==> src/rtl/sync_edge_event_multi.sv <==
// Multi-channel async input receiver: N-flop synchroniser, stability filter,
// mode-selectable edge pulses and sticky event flags with overflow and masked irq.
module sync_edge_event_multi #(
    parameter int unsigned NUM_CH      = 4,
    parameter int unsigned SYNC_STAGES = 2,
    parameter int unsigned FILT_W      = 4,
    parameter logic        RST_VAL     = 1'b0
) (
    input  logic                  clk,
    input  logic                  rstn,
    input  logic [NUM_CH-1:0]     async_in,
    input  logic [2*NUM_CH-1:0]   edge_mode,
    input  logic [FILT_W-1:0]     filt_thr,
    input  logic [NUM_CH-1:0]     evt_clr,
    input  logic [NUM_CH-1:0]     irq_en,
    output logic [NUM_CH-1:0]     lvl_out,
    output logic [NUM_CH-1:0]     pulse_out,
    output logic [NUM_CH-1:0]     evt_flag,
    output logic [NUM_CH-1:0]     evt_ovf,
    output logic                  irq
);

    logic [NUM_CH-1:0] sync_q [SYNC_STAGES];
    logic [NUM_CH-1:0] sync_d [SYNC_STAGES];
    logic [FILT_W-1:0] cnt_q  [NUM_CH];
    logic [FILT_W-1:0] cnt_d  [NUM_CH];
    logic [NUM_CH-1:0] sync_last;
    logic [NUM_CH-1:0] lvl_q, lvl_d;
    logic [NUM_CH-1:0] pulse_q, pulse_d;
    logic [NUM_CH-1:0] flag_q, flag_d;
    logic [NUM_CH-1:0] ovf_q, ovf_d;
    logic              irq_q, irq_d;

    always_comb begin
        sync_d[0] = async_in;
        for (int s = 1; s < SYNC_STAGES; s++) begin
            sync_d[s] = sync_q[s-1];
        end
    end

    assign sync_last = sync_q[SYNC_STAGES-1];

    // Accept a new level only once it has differed for filt_thr+1 consecutive cycles;
    // the pulse is registered alongside the level so both change on the same edge.
    always_comb begin
        lvl_d   = lvl_q;
        pulse_d = '0;
        for (int i = 0; i < NUM_CH; i++) begin
            cnt_d[i] = '0;
            if (sync_last[i] != lvl_q[i]) begin
                if (cnt_q[i] >= filt_thr) begin
                    lvl_d[i]   = sync_last[i];
                    pulse_d[i] = sync_last[i] ? edge_mode[2*i] : edge_mode[2*i+1];
                end else begin
                    cnt_d[i] = cnt_q[i] + 1'b1;
                end
            end
        end
    end

    // A pulse coinciding with a clear keeps the flag set but drops the overflow.
    always_comb begin
        flag_d = pulse_q | (flag_q & ~evt_clr);
        ovf_d  = ~evt_clr & (ovf_q | (pulse_q & flag_q));
        irq_d  = |(flag_q & irq_en);
    end

    always_ff @(posedge clk or negedge rstn) begin
        if (!rstn) begin
            for (int s = 0; s < SYNC_STAGES; s++) begin
                sync_q[s] <= {NUM_CH{RST_VAL}};
            end
            for (int i = 0; i < NUM_CH; i++) begin
                cnt_q[i] <= '0;
            end
            lvl_q   <= {NUM_CH{RST_VAL}};
            pulse_q <= '0;
            flag_q  <= '0;
            ovf_q   <= '0;
            irq_q   <= 1'b0;
        end else begin
            sync_q  <= sync_d;
            cnt_q   <= cnt_d;
            lvl_q   <= lvl_d;
            pulse_q <= pulse_d;
            flag_q  <= flag_d;
            ovf_q   <= ovf_d;
            irq_q   <= irq_d;
        end
    end

    assign lvl_out   = lvl_q;
    assign pulse_out = pulse_q;
    assign evt_flag  = flag_q;
    assign evt_ovf   = ovf_q;
    assign irq       = irq_q;

endmodule

==> config.mk <==
export PLATFORM = ihp-sg13g2
export DESIGN_NAME = sync_edge_event_multi
export DESIGN_NICKNAME = d
export VERILOG_FILES = /design/src/rtl/sync_edge_event_multi.sv
export SDC_FILE = /design/constraint.sdc
export NUM_CORES = 1
export LEC_CHECK = 0
export BUFFER_PORTS_ARGS = -buffer_cell sg13g2_buf_2
export CORE_UTILIZATION = 54
export DETAILED_ROUTE_END_ITERATION = 16
export PLACE_DENSITY = 0.78
export SYNTH_ARGS = -nofsm -noshare
export SYNTH_HDL_FRONTEND = slang
export SYNTH_SLANG_ARGS = --single-unit
==> constraint.sdc <==
create_clock -name clk -period 1.4 [get_ports clk]
set_clock_uncertainty 0.2 [all_clocks]
set_input_delay 0.07 -clock clk [delete_from_list [all_inputs] [get_ports clk]]
set_output_delay 0.07 -clock clk [all_outputs]
set_load 0.005 [all_outputs]
==> ihp-sg13g2_excerpts/config.mk <==
# Excerpt of ihp-sg13g2/config.mk
# The design's config.mk overrides what is set with ?=.
export DONT_USE_CELLS += \
sg13g2_lgcp_1 \
sg13g2_sighold \
sg13g2_slgcp_1 \
sg13g2_dfrbp_2
export MIN_ROUTING_LAYER    ?= Metal2
export MAX_ROUTING_LAYER    ?= Metal5
==> ihp-sg13g2_excerpts/tech.lef <==
# Excerpt of ihp-sg13g2/lef/sg13g2_tech.lef
LAYER Metal2
  TYPE ROUTING ;
  DIRECTION VERTICAL ;
  PITCH 0.48 ;
  WIDTH 0.20 ;
END Metal2
LAYER Metal3
  TYPE ROUTING ;
  DIRECTION HORIZONTAL ;
  PITCH 0.42 ;
  WIDTH 0.20 ;
END Metal3
LAYER Metal4
  TYPE ROUTING ;
  DIRECTION VERTICAL ;
  PITCH 0.48 ;
  WIDTH 0.20 ;
END Metal4
LAYER Metal5
  TYPE ROUTING ;
  DIRECTION HORIZONTAL ;
  PITCH 0.42 ;
  WIDTH 0.20 ;
END Metal5
# Excerpt of ihp-sg13g2/lef/sg13g2_stdcell.lef
SITE CoreSite
  CLASS CORE ;
  SIZE 0.48 BY 3.78 ;
END CoreSite
==> ihp-sg13g2_excerpts/setRC.tcl <==
# Excerpt of ihp-sg13g2/setRC.tcl
# kohm/um and pF/um, for estimates until the routed wires are extracted.
set_layer_rc -layer Metal2 -resistance 2.53519E-03 -capacitance 1.69121E-04
set_layer_rc -layer Metal3 -resistance 1.54329E-03 -capacitance 1.82832E-04
set_layer_rc -layer Metal4 -resistance 6.31424E-04 -capacitance 1.66454E-04
set_layer_rc -layer Metal5 -resistance 6.84051E-04 -capacitance 8.57431E-05
set_wire_rc -signal -resistance 2.07259E-03 -capacitance 1.73072E-04
set_wire_rc -clock -resistance 2.48603E-03 -capacitance 1.44812E-04
==> ihp-sg13g2_excerpts/cells.lib <==
/* Parts of the Liberty data used for synthesis and timing (excerpt, values as in the source).
   Cells: for some kinds of gate, the type with the most total area after synthesis of the first
   run. It also covers part of the worst setup path after layout of the first run. Delay tables are
   given for some arcs of that path, cut to the rows and columns near its slews and loads. Of an
   arc's conditions, only those that set its delay on the path are kept. Everything else is left
   out. */
/* ihp-sg13g2/lib/sg13g2_stdcell_typ_1p20V_25C.lib */
library (sg13g2_stdcell_typ_1p20V_25C) {
  delay_model : table_lookup;
  capacitive_load_unit (1,pf);
  leakage_power_unit : "1pW";
  time_unit : "1ns";
  voltage_unit : "1V";
  input_threshold_pct_fall : 50;
  input_threshold_pct_rise : 50;
  nom_temperature : 25;
  nom_voltage : 1.2;
  output_threshold_pct_fall : 50;
  output_threshold_pct_rise : 50;
  slew_lower_threshold_pct_fall : 20;
  slew_lower_threshold_pct_rise : 20;
  slew_upper_threshold_pct_fall : 80;
  slew_upper_threshold_pct_rise : 80;
  operating_conditions (sg13g2_stdcell_typ_1p20V_25C) {
    process : 1;
    temperature : 25;
    voltage : 1.2;
  }
  lu_table_template (TIMING_DELAY_7x7ds1) {
    variable_1 : input_net_transition;
    variable_2 : total_output_net_capacitance;
  }
  cell (sg13g2_a21oi_1) {
    area : 9.072;
    cell_leakage_power : 114.477;
    pin (Y) {
      direction : "output";
      function : "!((A1*A2)+B1)";
      timing () {
        related_pin : "B1";
        timing_sense : negative_unate;
        timing_type : combinational;
        when : "(A1 * !A2)";
        cell_rise (TIMING_DELAY_7x7ds1) {
          index_1 ("0.0186, 0.0966, 0.174");
          index_2 ("0.001, 0.0234, 0.039");
          values ( \
            "0.0442518, 0.177882, 0.26846", \
            "0.0714742, 0.213119, 0.303945", \
            "0.0880628, 0.246723, 0.338496" \
          );
        }
      }
    }
    pin (A1) {
      direction : "input";
      capacitance : 0.00301392;
      rise_capacitance : 0.00298592;
      fall_capacitance : 0.00304192;
    }
    pin (A2) {
      direction : "input";
      capacitance : 0.00304949;
      rise_capacitance : 0.00309582;
      fall_capacitance : 0.00300316;
    }
    pin (B1) {
      direction : "input";
      capacitance : 0.00287829;
      rise_capacitance : 0.0029488;
      fall_capacitance : 0.00280779;
    }
  }
  cell (sg13g2_a22oi_1) {
    area : 10.8486;
    pin (Y) {
      direction : "output";
      function : "!((A1*A2)+(B1*B2))";
      timing () {
        related_pin : "B2";
        timing_sense : negative_unate;
        timing_type : combinational;
        when : "(A1 * !A2)";
        cell_fall (TIMING_DELAY_7x7ds1) {
          index_1 ("0.0966, 0.174");
          index_2 ("0.001, 0.0234");
          values ( \
            "0.0598503, 0.170419", \
            "0.0741788, 0.206527" \
          );
        }
      }
    }
    pin (A1) {
      direction : "input";
      capacitance : 0.00310361;
      rise_capacitance : 0.00308057;
      fall_capacitance : 0.00312665;
    }
    pin (A2) {
      direction : "input";
      capacitance : 0.00309569;
      rise_capacitance : 0.00314706;
      fall_capacitance : 0.00304433;
    }
    pin (B1) {
      direction : "input";
      capacitance : 0.00303787;
      rise_capacitance : 0.00317505;
      fall_capacitance : 0.0029007;
    }
    pin (B2) {
      direction : "input";
      capacitance : 0.00301539;
      rise_capacitance : 0.00307879;
      fall_capacitance : 0.002952;
    }
  }
  cell (sg13g2_dfrbpq_1) {
    area : 48.9888;
    cell_leakage_power : 510.516;
    pin (Q) {
      direction : "output";
      function : "IQ";
      timing () {
        related_pin : "CLK";
        timing_sense : non_unate;
        timing_type : rising_edge;
        cell_rise (TIMING_DELAY_7x7ds1) {
          index_1 ("0.0186, 0.0966");
          index_2 ("0.0234, 0.039");
          values ( \
            "0.221556, 0.264872", \
            "0.259702, 0.303134" \
          );
        }
      }
    }
    pin (CLK) {
      direction : "input";
      capacitance : 0.00276968;
      rise_capacitance : 0.00296935;
      fall_capacitance : 0.00253673;
    }
    pin (D) {
      direction : "input";
      capacitance : 0.00141962;
      rise_capacitance : 0.00140953;
      fall_capacitance : 0.00142972;
    }
    pin (RESET_B) {
      direction : "input";
      capacitance : 0.00508666;
      rise_capacitance : 0.00509659;
      fall_capacitance : 0.00507838;
    }
    ff (IQ,IQN) {
      clear : "RESET_B'";
      clocked_on : "CLK";
      next_state : "D";
    }
  }
  cell (sg13g2_dlygate4sd3_1) {
    area : 16.3296;
    pin (X) {
      direction : "output";
      function : "A";
      timing () {
        related_pin : "A";
        timing_sense : positive_unate;
        timing_type : combinational;
        cell_rise (TIMING_DELAY_7x7ds1) {
          index_1 ("0.0186, 0.0966");
          index_2 ("0.001, 0.0234");
          values ( \
            "0.345051, 0.422955", \
            "0.385669, 0.463611" \
          );
        }
      }
    }
    pin (A) {
      direction : "input";
      capacitance : 0.00150175;
      rise_capacitance : 0.00148316;
      fall_capacitance : 0.00152035;
    }
  }
  cell (sg13g2_nand2b_2) {
    area : 14.5152;
    pin (Y) {
      direction : "output";
      function : "!(!A_N*B)";
      timing () {
        related_pin : "B";
        timing_sense : negative_unate;
        timing_type : combinational;
        cell_fall (TIMING_DELAY_7x7ds1) {
          index_1 ("0.0966, 0.174, 0.3294");
          index_2 ("0.001, 0.0468");
          values ( \
            "0.0485484, 0.170376", \
            "0.0602434, 0.206255", \
            "0.0761152, 0.262702" \
          );
        }
      }
    }
    pin (A_N) {
      direction : "input";
      capacitance : 0.00219968;
      rise_capacitance : 0.00223209;
      fall_capacitance : 0.00216728;
    }
    pin (B) {
      direction : "input";
      capacitance : 0.00561566;
      rise_capacitance : 0.00570838;
      fall_capacitance : 0.00552294;
    }
  }
  cell (sg13g2_o21ai_1) {
    area : 9.072;
    pin (Y) {
      direction : "output";
      function : "!((A1+A2)*B1)";
      timing () {
        related_pin : "A2";
        timing_sense : negative_unate;
        timing_type : combinational;
        cell_rise (TIMING_DELAY_7x7ds1) {
          index_1 ("0.0186, 0.0966");
          index_2 ("0.001, 0.0234");
          values ( \
            "0.0584838, 0.216364", \
            "0.0878974, 0.251992" \
          );
        }
      }
    }
    pin (A1) {
      direction : "input";
      capacitance : 0.00337155;
      rise_capacitance : 0.00346418;
      fall_capacitance : 0.00327892;
    }
    pin (A2) {
      direction : "input";
      capacitance : 0.0033406;
      rise_capacitance : 0.00352754;
      fall_capacitance : 0.00315366;
    }
    pin (B1) {
      direction : "input";
      capacitance : 0.00320963;
      rise_capacitance : 0.00329962;
      fall_capacitance : 0.00311964;
    }
  }
  cell (sg13g2_xnor2_1) {
    area : 14.5152;
    cell_leakage_power : 194.767;
    pin (Y) {
      direction : "output";
      function : "!(A^B)";
    }
    pin (A) {
      direction : "input";
      capacitance : 0.00562179;
      rise_capacitance : 0.00565498;
      fall_capacitance : 0.0055886;
    }
    pin (B) {
      direction : "input";
      capacitance : 0.00508831;
      rise_capacitance : 0.00510961;
      fall_capacitance : 0.00506701;
    }
  }
}
* Cells and area after synthesis of the first run, for the excerpt's cell types
** Instances and area
- dfrbpq_1 :: count 41, area of all instances 2008.5 um2
- xnor2_1 :: count 16, area of all instances 232.2 um2
- a21oi_1 :: count 12, area of all instances 108.9 um2
- a22oi_1 :: count 6, area of all instances 65.1 um2
- o21ai_1 :: count 4, area of all instances 36.3 um2
- types not in the excerpt (14) :: count 90, area of all instances 938.0 um2
- total :: count 169, area of all instances 3389.1 um2

* Worst setup path after layout of the first run, arc by arc
With extracted wires. A load is pins plus wire; the timer also models wire resistance, so a delay can differ from the table's value at that load.
** Start of the path
- Path type :: flip-flop to flip-flop
- Clock arrival at the launching flip-flop :: 0.2246 ns
** Arcs
- dfrbpq_1 :: pins CLK to Q, edges rise to rise, input wire delay 0.0000 ns, input slew 0.0454 ns, fanout 4, load capacitance 0.0248 pF, cell delay 0.2385 ns
- nand2b_2 :: pins B to Y, edges rise to fall, input wire delay 0.0002 ns, input slew 0.1067 ns, fanout 3, load capacitance 0.0161 pF, cell delay 0.0912 ns
- o21ai_1 :: pins A2 to Y, edges fall to rise, input wire delay 0.0002 ns, input slew 0.0714 ns, fanout 2, load capacitance 0.0092 pF, cell delay 0.1373 ns
- a22oi_1 :: pins B2 to Y, edges rise to fall, input wire delay 0.0001 ns, input slew 0.1260 ns, fanout 2, load capacitance 0.0096 pF, cell delay 0.1109 ns
- a21oi_1 :: pins B1 to Y, edges fall to rise, input wire delay 0.0001 ns, input slew 0.0939 ns, fanout 1, load capacitance 0.0043 pF, cell delay 0.0913 ns
- dlygate4sd3_1 :: pins A to X, edges rise to rise, input wire delay 0.0000 ns, input slew 0.0724 ns, fanout 1, load capacitance 0.0047 pF, cell delay 0.3860 ns
** At the end point
- Arrival :: 1.2804 ns
- Required time :: 1.3076 ns
- Setup slack :: 0.0272 ns

==> run summary, run 1 <==
Die X - 114 um
Util after Layout - 73.1%
total negative setup slack - 0 ns
post-synthesis net count - 195
internal power summed over all cells - 2.47 mW
critical path launch point type - flip-flop
buffer cell driving the clock tree root - sg13g2_buf_4
cell area after placement - 3780 um2
number of inserted diodes - 0
start-to-end type of the worst setup path - flip-flop to flip-flop
category of cells accounting for the largest share of critical-path delay - buffers and inverters
final weighted congestion in routability-driven placement - 0.470
clock sink count - 41
number of max-fanout violations in the final report - 0
maximum net fanout on the critical path - 4
num tapcells - 0
fraction of final layout cells sized beyond drive strength 1 - 21.9%
number of buffers and inverters on the critical path - 1
cell-by-cell listing of the critical path - nand2b_2 > o21ai_1 > a22oi_1 > a21oi_1 > dlygate4sd3_1
Sw Share - 20.9%
CORE AREA - 5950 um2
clock tree buffer depth - 2
initial antenna violation count - 0
slowest cell on the critical path - sg13g2_dlygate4sd3_1
DRC Markers - 0
net count reported at finish - 281
largest net degree at the start of global routing - 9
worst hold path type - flip-flop to flip-flop
number of failing setup endpoints in the final timing report - 0
Sequential Power Share - 65.0%
final worst-path cycle share - 98.1%
YS warnings - 1
flip-flop and latch count after synthesis - 41
post-synthesis instance area - 3390 um2
sum of internal, switching and leakage power - 3.12 mW
y dimension of the die - 114 um
Max Clk Rate - 728 MHz
ports placed on the boundary - 43
Layout Cell Area excl Fill - 4350 um2
synthesis-to-layout area growth - 28.4%
mean instance size in the synthesized netlist - 20.1 um2
delay contributed by the slowest stage of the critical path - 0.39 ns
IO buf count - 42
wire per inst - 24.3 um
count of distinct cell types in the synthesized netlist - 19
Worst Setup End Kind - flip-flop
number of routed nets with antenna violations - 0
CTS buffer count - 9
sum of routed wire length over all layers - 6.31 mm
total congestion overflow after global routing - 0
commonest cells after routing, fill and taps aside - 42 x sg13g2_buf_2, 37 x sg13g2_dfrbpq_1, 21 x sg13g2_dlygate4sd3_1, 16 x sg13g2_xnor2_1, 15 x sg13g2_inv_1
Placement Rows - 20
Sw Pwr - 0.652 mW
Skew-Pair Late Insertion Delay - 0.22 ns
measured slew at the worst slew-check pin - 0.274 ns
level count of the clock H-tree - 3
Synth top area share - 59.3%
proportion of power drawn by the clock network - 16.7%
Worst Path Arrival - 1.28 ns
# placed instances - 217
register area share after synthesis - 59.3%
post-layout min period - 1.37 ns
library cell with the largest summed area after synthesis - sg13g2_dfrbpq_1
vias - 1468
commonest non-fill, non-tap cell in the layout - sg13g2_buf_2
Vias per Instance - 5.65
Pwr per Cell Area - 717 nW/um2
full die area - 13000 um2
global-route wire length before repair - 9.59 mm
detailed-router iteration count before antenna repair - 4
required time of the worst setup path - 1.31 ns
total count of max-transition violations in the final report - 0
Slew HR - 89.1%
Area contributors post-synth - sg13g2_dfrbpq_1 59%, sg13g2_xnor2_1 6.9%, sg13g2_a21oi_1 3.2%, sg13g2_and2_1 3.2%, sg13g2_nand2b_1 3.2%
Max Cap Violations - 0
TritonCTS clock tree - built
post-layout instance count excluding filler cells - 260
Initial DRC Count - 60
Static Leakage - 132 nW
outcome - finished clean
register-to-register path setup slack - 0.03 ns
post-detail-place hpwl - 4.56 mm
synthesized instance count - 169
worst-case vdd ir drop - 6.45 mV
vias in the first global route - 1509
gr usage total - 6.76%
Clock transition at path regs - 0.05 ns
Hold Fails Final Rpt - 0
combinational power share - 18.3%
effective utilization at floorplan - 57.0%
## synthesized netlist by cell type (all sizes together)
cell,number
dfrbpq,41
xnor2,16
a21oi,12
and2,12
nand2b,12
nor2b,12
nand2,9
inv,8
nand3b,8
a22oi,6
a21o,4
a221oi,4
and3,4
mux2,4
nand3,4
nor2,4
o21ai,4
xor2,4
buf,1
## routing by layer
metal   global-route usage, %  routed length [um]  vias to the layer above
Metal2                   18.4                3710                      663
Metal1                      -                   -                      785
Metal4                      0                 102                        0
Metal5                      0                   0                        -
Metal3                   9.72                2500                       20
## timing repair
item,CTS,global route
endpoints found under the hold margin,22,0
setup endpoints to repair,0,3
hold buffers,21,0
setup buffers,0,6
resized for setup,0,5
## area by class of cell
class | count | area [um2]
fillers | 265 | 1600
clock buffers | 9 | 131
clock inverters | 7 | 38.1
inverters | 8 | 43.5
repair buffers | 76 | 826
multi-input cells | 119 | 1300
flip-flops and latches | 41 | 2020
## power groups by stage
stage / clock (mW) / combinational [mW] / sequential (mW)
5_1_grt: 0.578 / 0.625 / 2.05
2_1_floorplan: 0 / 0.340 / 2.01
4_1_cts: 0.534 / 0.556 / 2.02
6_report: 0.521 / 0.570 / 2.03
3_5_place_dp: 0 / 0.511 / 2.04
3_3_place_gp: 0 / 0.482 / 2.02
## registers in the layout (all words and copies together) (netlist names)
name,cells
irq,1
lvl_out,4
evt_flag,4
pulse_out,4
cnt_q,16
evt_ovf,4
sync_d,4
sync_last,4
## final timing paths
check,end,cells past startpoint,start
worst max-delay path,pulse_out[0]$_DFF_PN0_,5,cnt_q[14]$_DFF_PN0_
worst min-delay path,sync_last[1]$_DFF_PN0_,0,sync_d[1]$_DFF_PN0_
worst max register to register,pulse_out[0]$_DFF_PN0_,5,cnt_q[14]$_DFF_PN0_
worst min register to register,sync_last[1]$_DFF_PN0_,0,sync_d[1]$_DFF_PN0_
max in group asynchronous,evt_flag[2]$_DFF_PN0_,4,rstn
min in group asynchronous,cnt_q[15]$_DFF_PN0_,2,rstn
## cells by family (layout without fill, tap and decap cells)
kind of cell	count (synthesis)	count (layout)	synth area share, %
and+or+nand+nor	65	65	18.0
buffers and inverters	9	100	2.62
AOI/OAI and AO/OA	30	30	9.42
muxes	4	4	2.14
DFF	41	41	59.3
xor gates and xnor gates	20	20	8.57
## per-stage QoR
step,hold slack (ns),worst slack [ns]
3_5_place_dp,-0.0389,0.188
6_report,0.000340,0.0272
5_1_grt,0.00904,-0.0157
4_1_cts,0.00438,0.0123
2_1_floorplan,-0.0978,0.385
3_3_place_gp,-0.0391,0.291
Note: power is estimated with default switching activity, not from simulation.
==> run 2, diff against run 1 <==
==> config.mk (replaced) <==
export PLATFORM = ihp-sg13g2
export DESIGN_NAME = sync_edge_event_multi
export DESIGN_NICKNAME = d
export VERILOG_FILES = /design/src/rtl/sync_edge_event_multi.sv
export SDC_FILE = /design/constraint.sdc
export NUM_CORES = 1
export LEC_CHECK = 0
export ABC_AREA = 0
export CORE_UTILIZATION = 65
export DETAILED_ROUTE_END_ITERATION = 16
export DONT_BUFFER_PORTS = 1
export PLACE_DENSITY = 0.83
export SYNTH_ARGS = -nofsm -noshare
export SYNTH_HDL_FRONTEND = slang
export SYNTH_SLANG_ARGS = --single-unit
==> constraint.sdc (replaced) <==
create_clock -name clk -period 1.65 [get_ports clk]
set_clock_uncertainty 0.2 [all_clocks]
set_input_delay 0.0825 -clock clk [delete_from_list [all_inputs] [get_ports clk]]
set_output_delay 0.0825 -clock clk [all_outputs]
set_load 0.005 [all_outputs]
==> run 2 against run 1 <==
  * Largest power group unchanged
  * Sequential power is 15% lower
  * Wire length is 9.4% lower
  * Clock power is 15% lower
  * Combinational power is 30% lower
  * Critical path depth is 1 lower
  * Critical endpoint is now irq$_DFF_PN0_
  * Core utilization is 8.0 points higher
  * Non-clock buffer count is 46 lower
  * Clock-buffer cell count stayed put
  * Via count is 6.5% lower
==> run summary, run 2 (synthesis gave the netlist of run 1 again) <==
fraction of final layout cells sized beyond drive strength 1 - 4.21%
Clock transition at path regs - 0.04 ns
num tapcells - 0
Slew HR - 89.4%
vias - 1372
end of the worst register-to-register path - irq$_DFF_PN0_
buffer cell driving the clock tree root - sg13g2_buf_4
worst hold path type - flip-flop to flip-flop
number of inserted diodes - 0
GRT Max-Usage Layer - Metal2
total count of max-transition violations in the final report - 0
critical path launch point type - flip-flop
Max Cap Violations - 0
Sw Pwr - 0.528 mW
Metal2 global-route usage - 20.5%
DRC Markers - 0
Initial DRC Count - 67
worst-case vdd ir drop - 3.46 mV
Max Clk Rate - 704 MHz
RSZ-0062 raised after global routing - false
number of resized instances in the post-cts repair step - 0
CTS buffer count - 9
level count of the clock H-tree - 3
Worst Setup End Kind - flip-flop
TritonCTS clock tree - built
number of failing setup endpoints in the final timing report - 0
# placed instances - 168
Critical Path Source - evt_flag[3]$_DFF_PN0_
Static Leakage - 91.2 nW
Worst Path Arrival - 1.33 ns
register area - 2010 um2
Worst Setup Slack post-DPL - 0.490 ns
maximum net fanout on the critical path - 4
max reg flops - 16
clock tree buffer depth - 2
Worst Hold Path Cells - 0
Sequential Power Share - 67.2%
GR Metal3 Demand/Resource - 9.93%
register containing the most flip-flops in the final layout - cnt_q
post-layout min period - 1.42 ns
depth of the worst register-to-register path - 4
post-layout instance count excluding filler cells - 214
IO buf count - 0
final weighted congestion in routability-driven placement - 0.460
clock sink count - 41
total negative setup slack - 0 ns
endpoint of the most critical setup path - irq$_DFF_PN0_
commonest non-fill, non-tap cell in the layout - sg13g2_dfrbpq_1
outcome - finished clean
largest net degree at the start of global routing - 42
combinational power share - 15.5%
Pwr per Cell Area - 650 nW/um2
area used by multi-input combinational logic - 1290 um2
vias in the first global route - 1385
wire per inst - 26.7 um
start-to-end type of the worst setup path - flip-flop to flip-flop
number of max-fanout violations in the final report - 0
proportion of power drawn by the clock network - 17.3%
effective utilization at floorplan - 69.6%
register-to-register path setup slack - 0.23 ns
y dimension of the die - 107 um
worst setup margin - 0.230 ns
post-detail-place hpwl - 3.73 mm
sum of routed wire length over all layers - 5.72 mm
global-route wire length before repair - 8.99 mm
gr usage total - 7.33%
Util after Layout - 81.1%
net count reported at finish - 235
synthesis-to-layout area growth - 16.5%
Skew-Pair Late Insertion Delay - 0.22 ns
commonest cells after routing, fill and taps aside - 41 x sg13g2_dfrbpq_1, 24 x sg13g2_dlygate4sd3_1, 16 x sg13g2_xnor2_1, 15 x sg13g2_inv_1
number of inserted filler cells in the final layout - 155
Placement Rows - 18
Die X - 107 um
worst hold slack across all endpoints - 0.000503 ns
measured slew at the worst slew-check pin - 0.265 ns
number of routed nets with antenna violations - 0
initial antenna violation count - 0
final worst-path cycle share - 86.1%
full die area - 11500 um2
routing usage on Metal4 - 0.213%
Vias per Instance - 6.41
required time of the worst setup path - 1.56 ns
Sw Share - 20.6%
ports placed on the boundary - 43
detailed-router iteration count before antenna repair - 4
internal power summed over all cells - 2.04 mW
R2R Path Start - evt_flag[3]$_DFF_PN0_
total congestion overflow after global routing - 0
CORE AREA - 4870 um2
Hold Fails Final Rpt - 0
==> run 2: repair_timing <==
item	in CTS	in global routing
endpoints found under the setup margin	0	0
setup buffers	0	0
hold endpoints to repair	81	0
hold buffers	24	0
==> run 2: through the flow <==
step                power (mW)  instance area, um2
floorplan                 1.99                3390
global placement          2.04                3340
detailed placement        2.07                3340
CTS                       2.57                3900
global route              2.69                3950
finish                    2.57                3950
==> run 2: worst min path at each step <==
stage	endpoint	start
final	sync_last[0]$_DFF_PN0_	sync_d[0]$_DFF_PN0_
after global routing	sync_last[0]$_DFF_PN0_	sync_d[0]$_DFF_PN0_
after CTS	sync_last[0]$_DFF_PN0_	sync_d[0]$_DFF_PN0_
after detailed placement	sync_d[0]$_DFF_PN0_	async_in[0]
after global placement	sync_d[1]$_DFF_PN0_	async_in[1]
after floorplan	sync_d[0]$_DFF_PN0_	async_in[0]
==> run 2: final cells by class <==
class	instances	share of cell area, %
Clock buffer	9	3.31
Multi-Input combinational cell	119	32.7
Sequential cell	41	50.9
Inverter	8	1.10
Clock inverter	7	0.965
Timing Repair Buffer	30	11.0
==> run 2: power by group through the flow <==
stage / Clock (mW) / Combinational (mW) / Sequential [mW]
after global placement: 0 / 0.311 / 1.73
final: 0.444 / 0.397 / 1.73
after CTS: 0.452 / 0.392 / 1.73
after detailed placement: 0 / 0.328 / 1.74
after floorplan: 0 / 0.288 / 1.70
after global routing: 0.492 / 0.446 / 1.75
==> run 2: routing by layer <==
| layer | up-vias | wire [um] |
|---|---|---|
| Metal1 | 694 | - |
| Metal2 | 634 | 3140 |
| Metal3 | 44 | 2320 |
| Metal4 | 0 | 257 |
| Metal5 | - | 0 |
==> run 2: worst max-delay path, cell delays in order (launching register included) <==
cell and delay (ns):
sg13g2_dfrbpq_1 0.22, sg13g2_a22oi_1 0.08, sg13g2_dlygate4sd3_1 0.38, sg13g2_nand2_1 0.04
sg13g2_dlygate4sd3_1 0.38
==> run 3, diff against run 2 <==
--- a/config.mk
+++ b/config.mk
@@ -6,10 +6,10 @@
 export NUM_CORES = 1
 export LEC_CHECK = 0
 export ABC_AREA = 0
-export CORE_UTILIZATION = 65
+export CORE_UTILIZATION = 60
 export DETAILED_ROUTE_END_ITERATION = 16
 export DONT_BUFFER_PORTS = 1
-export PLACE_DENSITY = 0.83
+export PLACE_DENSITY = 0.77
 export SYNTH_ARGS = -nofsm -noshare
 export SYNTH_HDL_FRONTEND = slang
 export SYNTH_SLANG_ARGS = --single-unit
==> constraint.sdc (replaced) <==
create_clock -name clk -period 1.5 [get_ports clk]
set_clock_uncertainty 0.2 [all_clocks]
set_input_delay 0.075 -clock clk [delete_from_list [all_inputs] [get_ports clk]]
set_output_delay 0.075 -clock clk [all_outputs]
set_load 0.005 [all_outputs]
==> run 3 against run 2 <==
  * The run now ends with max-fanout violations unresolved
  * Design area rose by 0.46%
  * Register-to-register slack got worse by 0.16 ns
  * Wire length fell by 4.2%
  * Power rose by 9.7%
  * Critical path depth did not move
  * Largest power group unchanged
  * Combinational power rose by 9.6%
  * Largest cell class unchanged
==> run summary, run 3 (synthesis gave the netlist of run 1 again) <==
outcome - finished with violations
violations in the final reports - max-fanout violations
vias in the first global route - 1243
number of inserted diodes - 0
register containing the most flip-flops in the final layout - cnt_q
wire per inst - 26.1 um
num tapcells - 0
DRC Markers - 0
Skew-Pair Late Insertion Delay - 0.22 ns
net count reported at finish - 231
cell-by-cell listing of the critical path - a22oi_1 > dlygate4sd3_1 > nand2_1 > dlygate4sd3_1
detailed-router iteration count before antenna repair - 4
cell type with the highest occurrence count on the critical path - sg13g2_dlygate4sd3_1
Layout Cell Area excl Fill - 3970 um2
number of failing setup endpoints in the final timing report - 0
buffers inserted during post-CTS setup optimization - 0
y dimension of the die - 110 um
maximum net fanout on the critical path - 4
CORE AREA - 5380 um2
Max Cap Violations - 0
combinational power share - 15.4%
Static Leakage - 120 nW
Worst Path Arrival - 1.34 ns
critical path launch point type - flip-flop
initial antenna violation count - 0
post-detail-place hpwl - 3.68 mm
worst-case vdd ir drop - 7.07 mV
measured slew at the worst slew-check pin - 0.281 ns
internal power summed over all cells - 2.25 mW
total negative setup slack - 0 ns
post-layout min period - 1.43 ns
commonest cells after routing, fill and taps aside - 41 x sg13g2_dfrbpq_1, 25 x sg13g2_dlygate4sd3_1, 16 x sg13g2_xnor2_1, 15 x sg13g2_inv_1
post-layout instance count excluding filler cells - 210
Hold Fails Final Rpt - 0
global-route wire length before repair - 8.53 mm
Sw Pwr - 0.569 mW
Max Clk Rate - 698 MHz
Vias per Instance - 6.30
ports placed on the boundary - 43
number of routed nets with antenna violations - 0
worst hold slack across all endpoints - 0.0104 ns
cell area after placement - 3340 um2
Placement Rows - 19
delay contributed by the slowest stage of the critical path - 0.39 ns
Clock transition at path regs - 0.04 ns
effective utilization at floorplan - 63.0%
# placed instances - 168
category of cells accounting for the largest share of critical-path delay - buffers and inverters
start-to-end type of the worst setup path - flip-flop to flip-flop
final worst-path cycle share - 95.5%
worst hold path type - primary input to flip-flop
full die area - 12100 um2
Slew HR - 88.8%
slowest cell on the critical path - sg13g2_dlygate4sd3_1
buffer cell driving the clock tree root - sg13g2_buf_4
level count of the clock H-tree - 3
Die X - 110 um
clock sink count - 41
TritonCTS clock tree - built
max reg flops - 16
clock tree buffer depth - 2
Sw Share - 20.2%
number of buffers and inverters on the critical path - 2
Initial DRC Count - 69
total count of max-transition violations in the final report - 0
required time of the worst setup path - 1.40 ns
commonest non-fill, non-tap cell in the layout - sg13g2_dfrbpq_1
number of inserted filler cells in the final layout - 214
final weighted congestion in routability-driven placement - 0.475
Worst Setup End Kind - flip-flop
total congestion overflow after global routing - 0
proportion of power drawn by the clock network - 17.1%
largest net degree at the start of global routing - 42
synthesis-to-layout area growth - 17.0%
fraction of final layout cells sized beyond drive strength 1 - 4.76%
sum of routed wire length over all layers - 5.48 mm
RSZ-0062 raised after global routing - false
Pwr per Cell Area - 710 nW/um2
Sequential Power Share - 67.5%
CTS buffer count - 9
gr usage total - 6.57%
IO buf count - 0
number of max-fanout violations in the final report - 1
vias - 1323
run 3: changes by cell type in the layout (fill, tap and decap cells not counted):
cell,change
sg13g2_dlygate4sd3_1,+1
sg13g2_buf_1,-6
sg13g2_buf_16,+1
run 3: metal layers:
layer   global-route usage (%)  wire length, um  vias to the layer above
Metal1                       -                -                      688
Metal2                    18.5             3170                      603
Metal3                    9.02             2140                       32
Metal4                       0              165                        0
Metal5                       0                0                        -
run 3: power by group through the flow:
stage	clock, mW	combinational [mW]	sequential [mW]
after global routing	0.539	0.483	1.93
after detailed placement	0	0.361	1.92
after floorplan	0	0.317	1.87
after CTS	0.492	0.414	1.90
final	0.481	0.435	1.90
after global placement	0	0.341	1.90
run 3: final timing paths:
path	cells after the start	startpoint	slack (ns)	to
setup / recovery	4	evt_flag[1]$_DFF_PN0_	0.07	irq$_DFF_PN0_
hold / removal	4	filt_thr[1]	0.01	cnt_q[11]$_DFF_PN0_
setup reg to reg	4	evt_flag[1]$_DFF_PN0_	0.07	irq$_DFF_PN0_
hold reg to reg	2	evt_ovf[2]$_DFF_PN0_	0.11	evt_ovf[2]$_DFF_PN0_
max in group asynchronous	2	rstn	0.75	cnt_q[0]$_DFF_PN0_
min in group asynchronous	2	rstn	0.30	sync_d[0]$_DFF_PN0_
run 3: layout make-up:
type / count / area, um2 / share of cell area, %
timing repair buffer: 26 / 454 / 11.4
sequential: 41 / 2010 / 50.6
clock buffer: 9 / 131 / 3.29
inverter: 8 / 43.5 / 1.10
multi-input combinational: 119 / 1290 / 32.6
clock inverter: 7 / 38.1 / 0.961
run 3: what timing repair did:
| item | in CTS | in global routing |
|---|---|---|
| endpoints found under the hold margin | 82 | 41 |
| hold buffers | 24 | 2 |
| resized for setup | 0 | 0 |
run 3: metrics by stage:
stage                     worst slack (ns)  power, mW  utilization, %
after floorplan                      0.485       2.19               -
after global placement               0.399       2.25            62.2
after detailed placement             0.316       2.28            62.2
after CTS                           0.0629       2.81            72.6
after global routing                0.0172       2.95            73.8
final                               0.0677       2.82            73.8
run 3: tightest hold or removal path, cell delays in order:
cell and delay, ns:
sg13g2_nor2b_1 0.06, sg13g2_a21oi_1 0.06, sg13g2_a221oi_1 0.13, sg13g2_and2_1 0.08
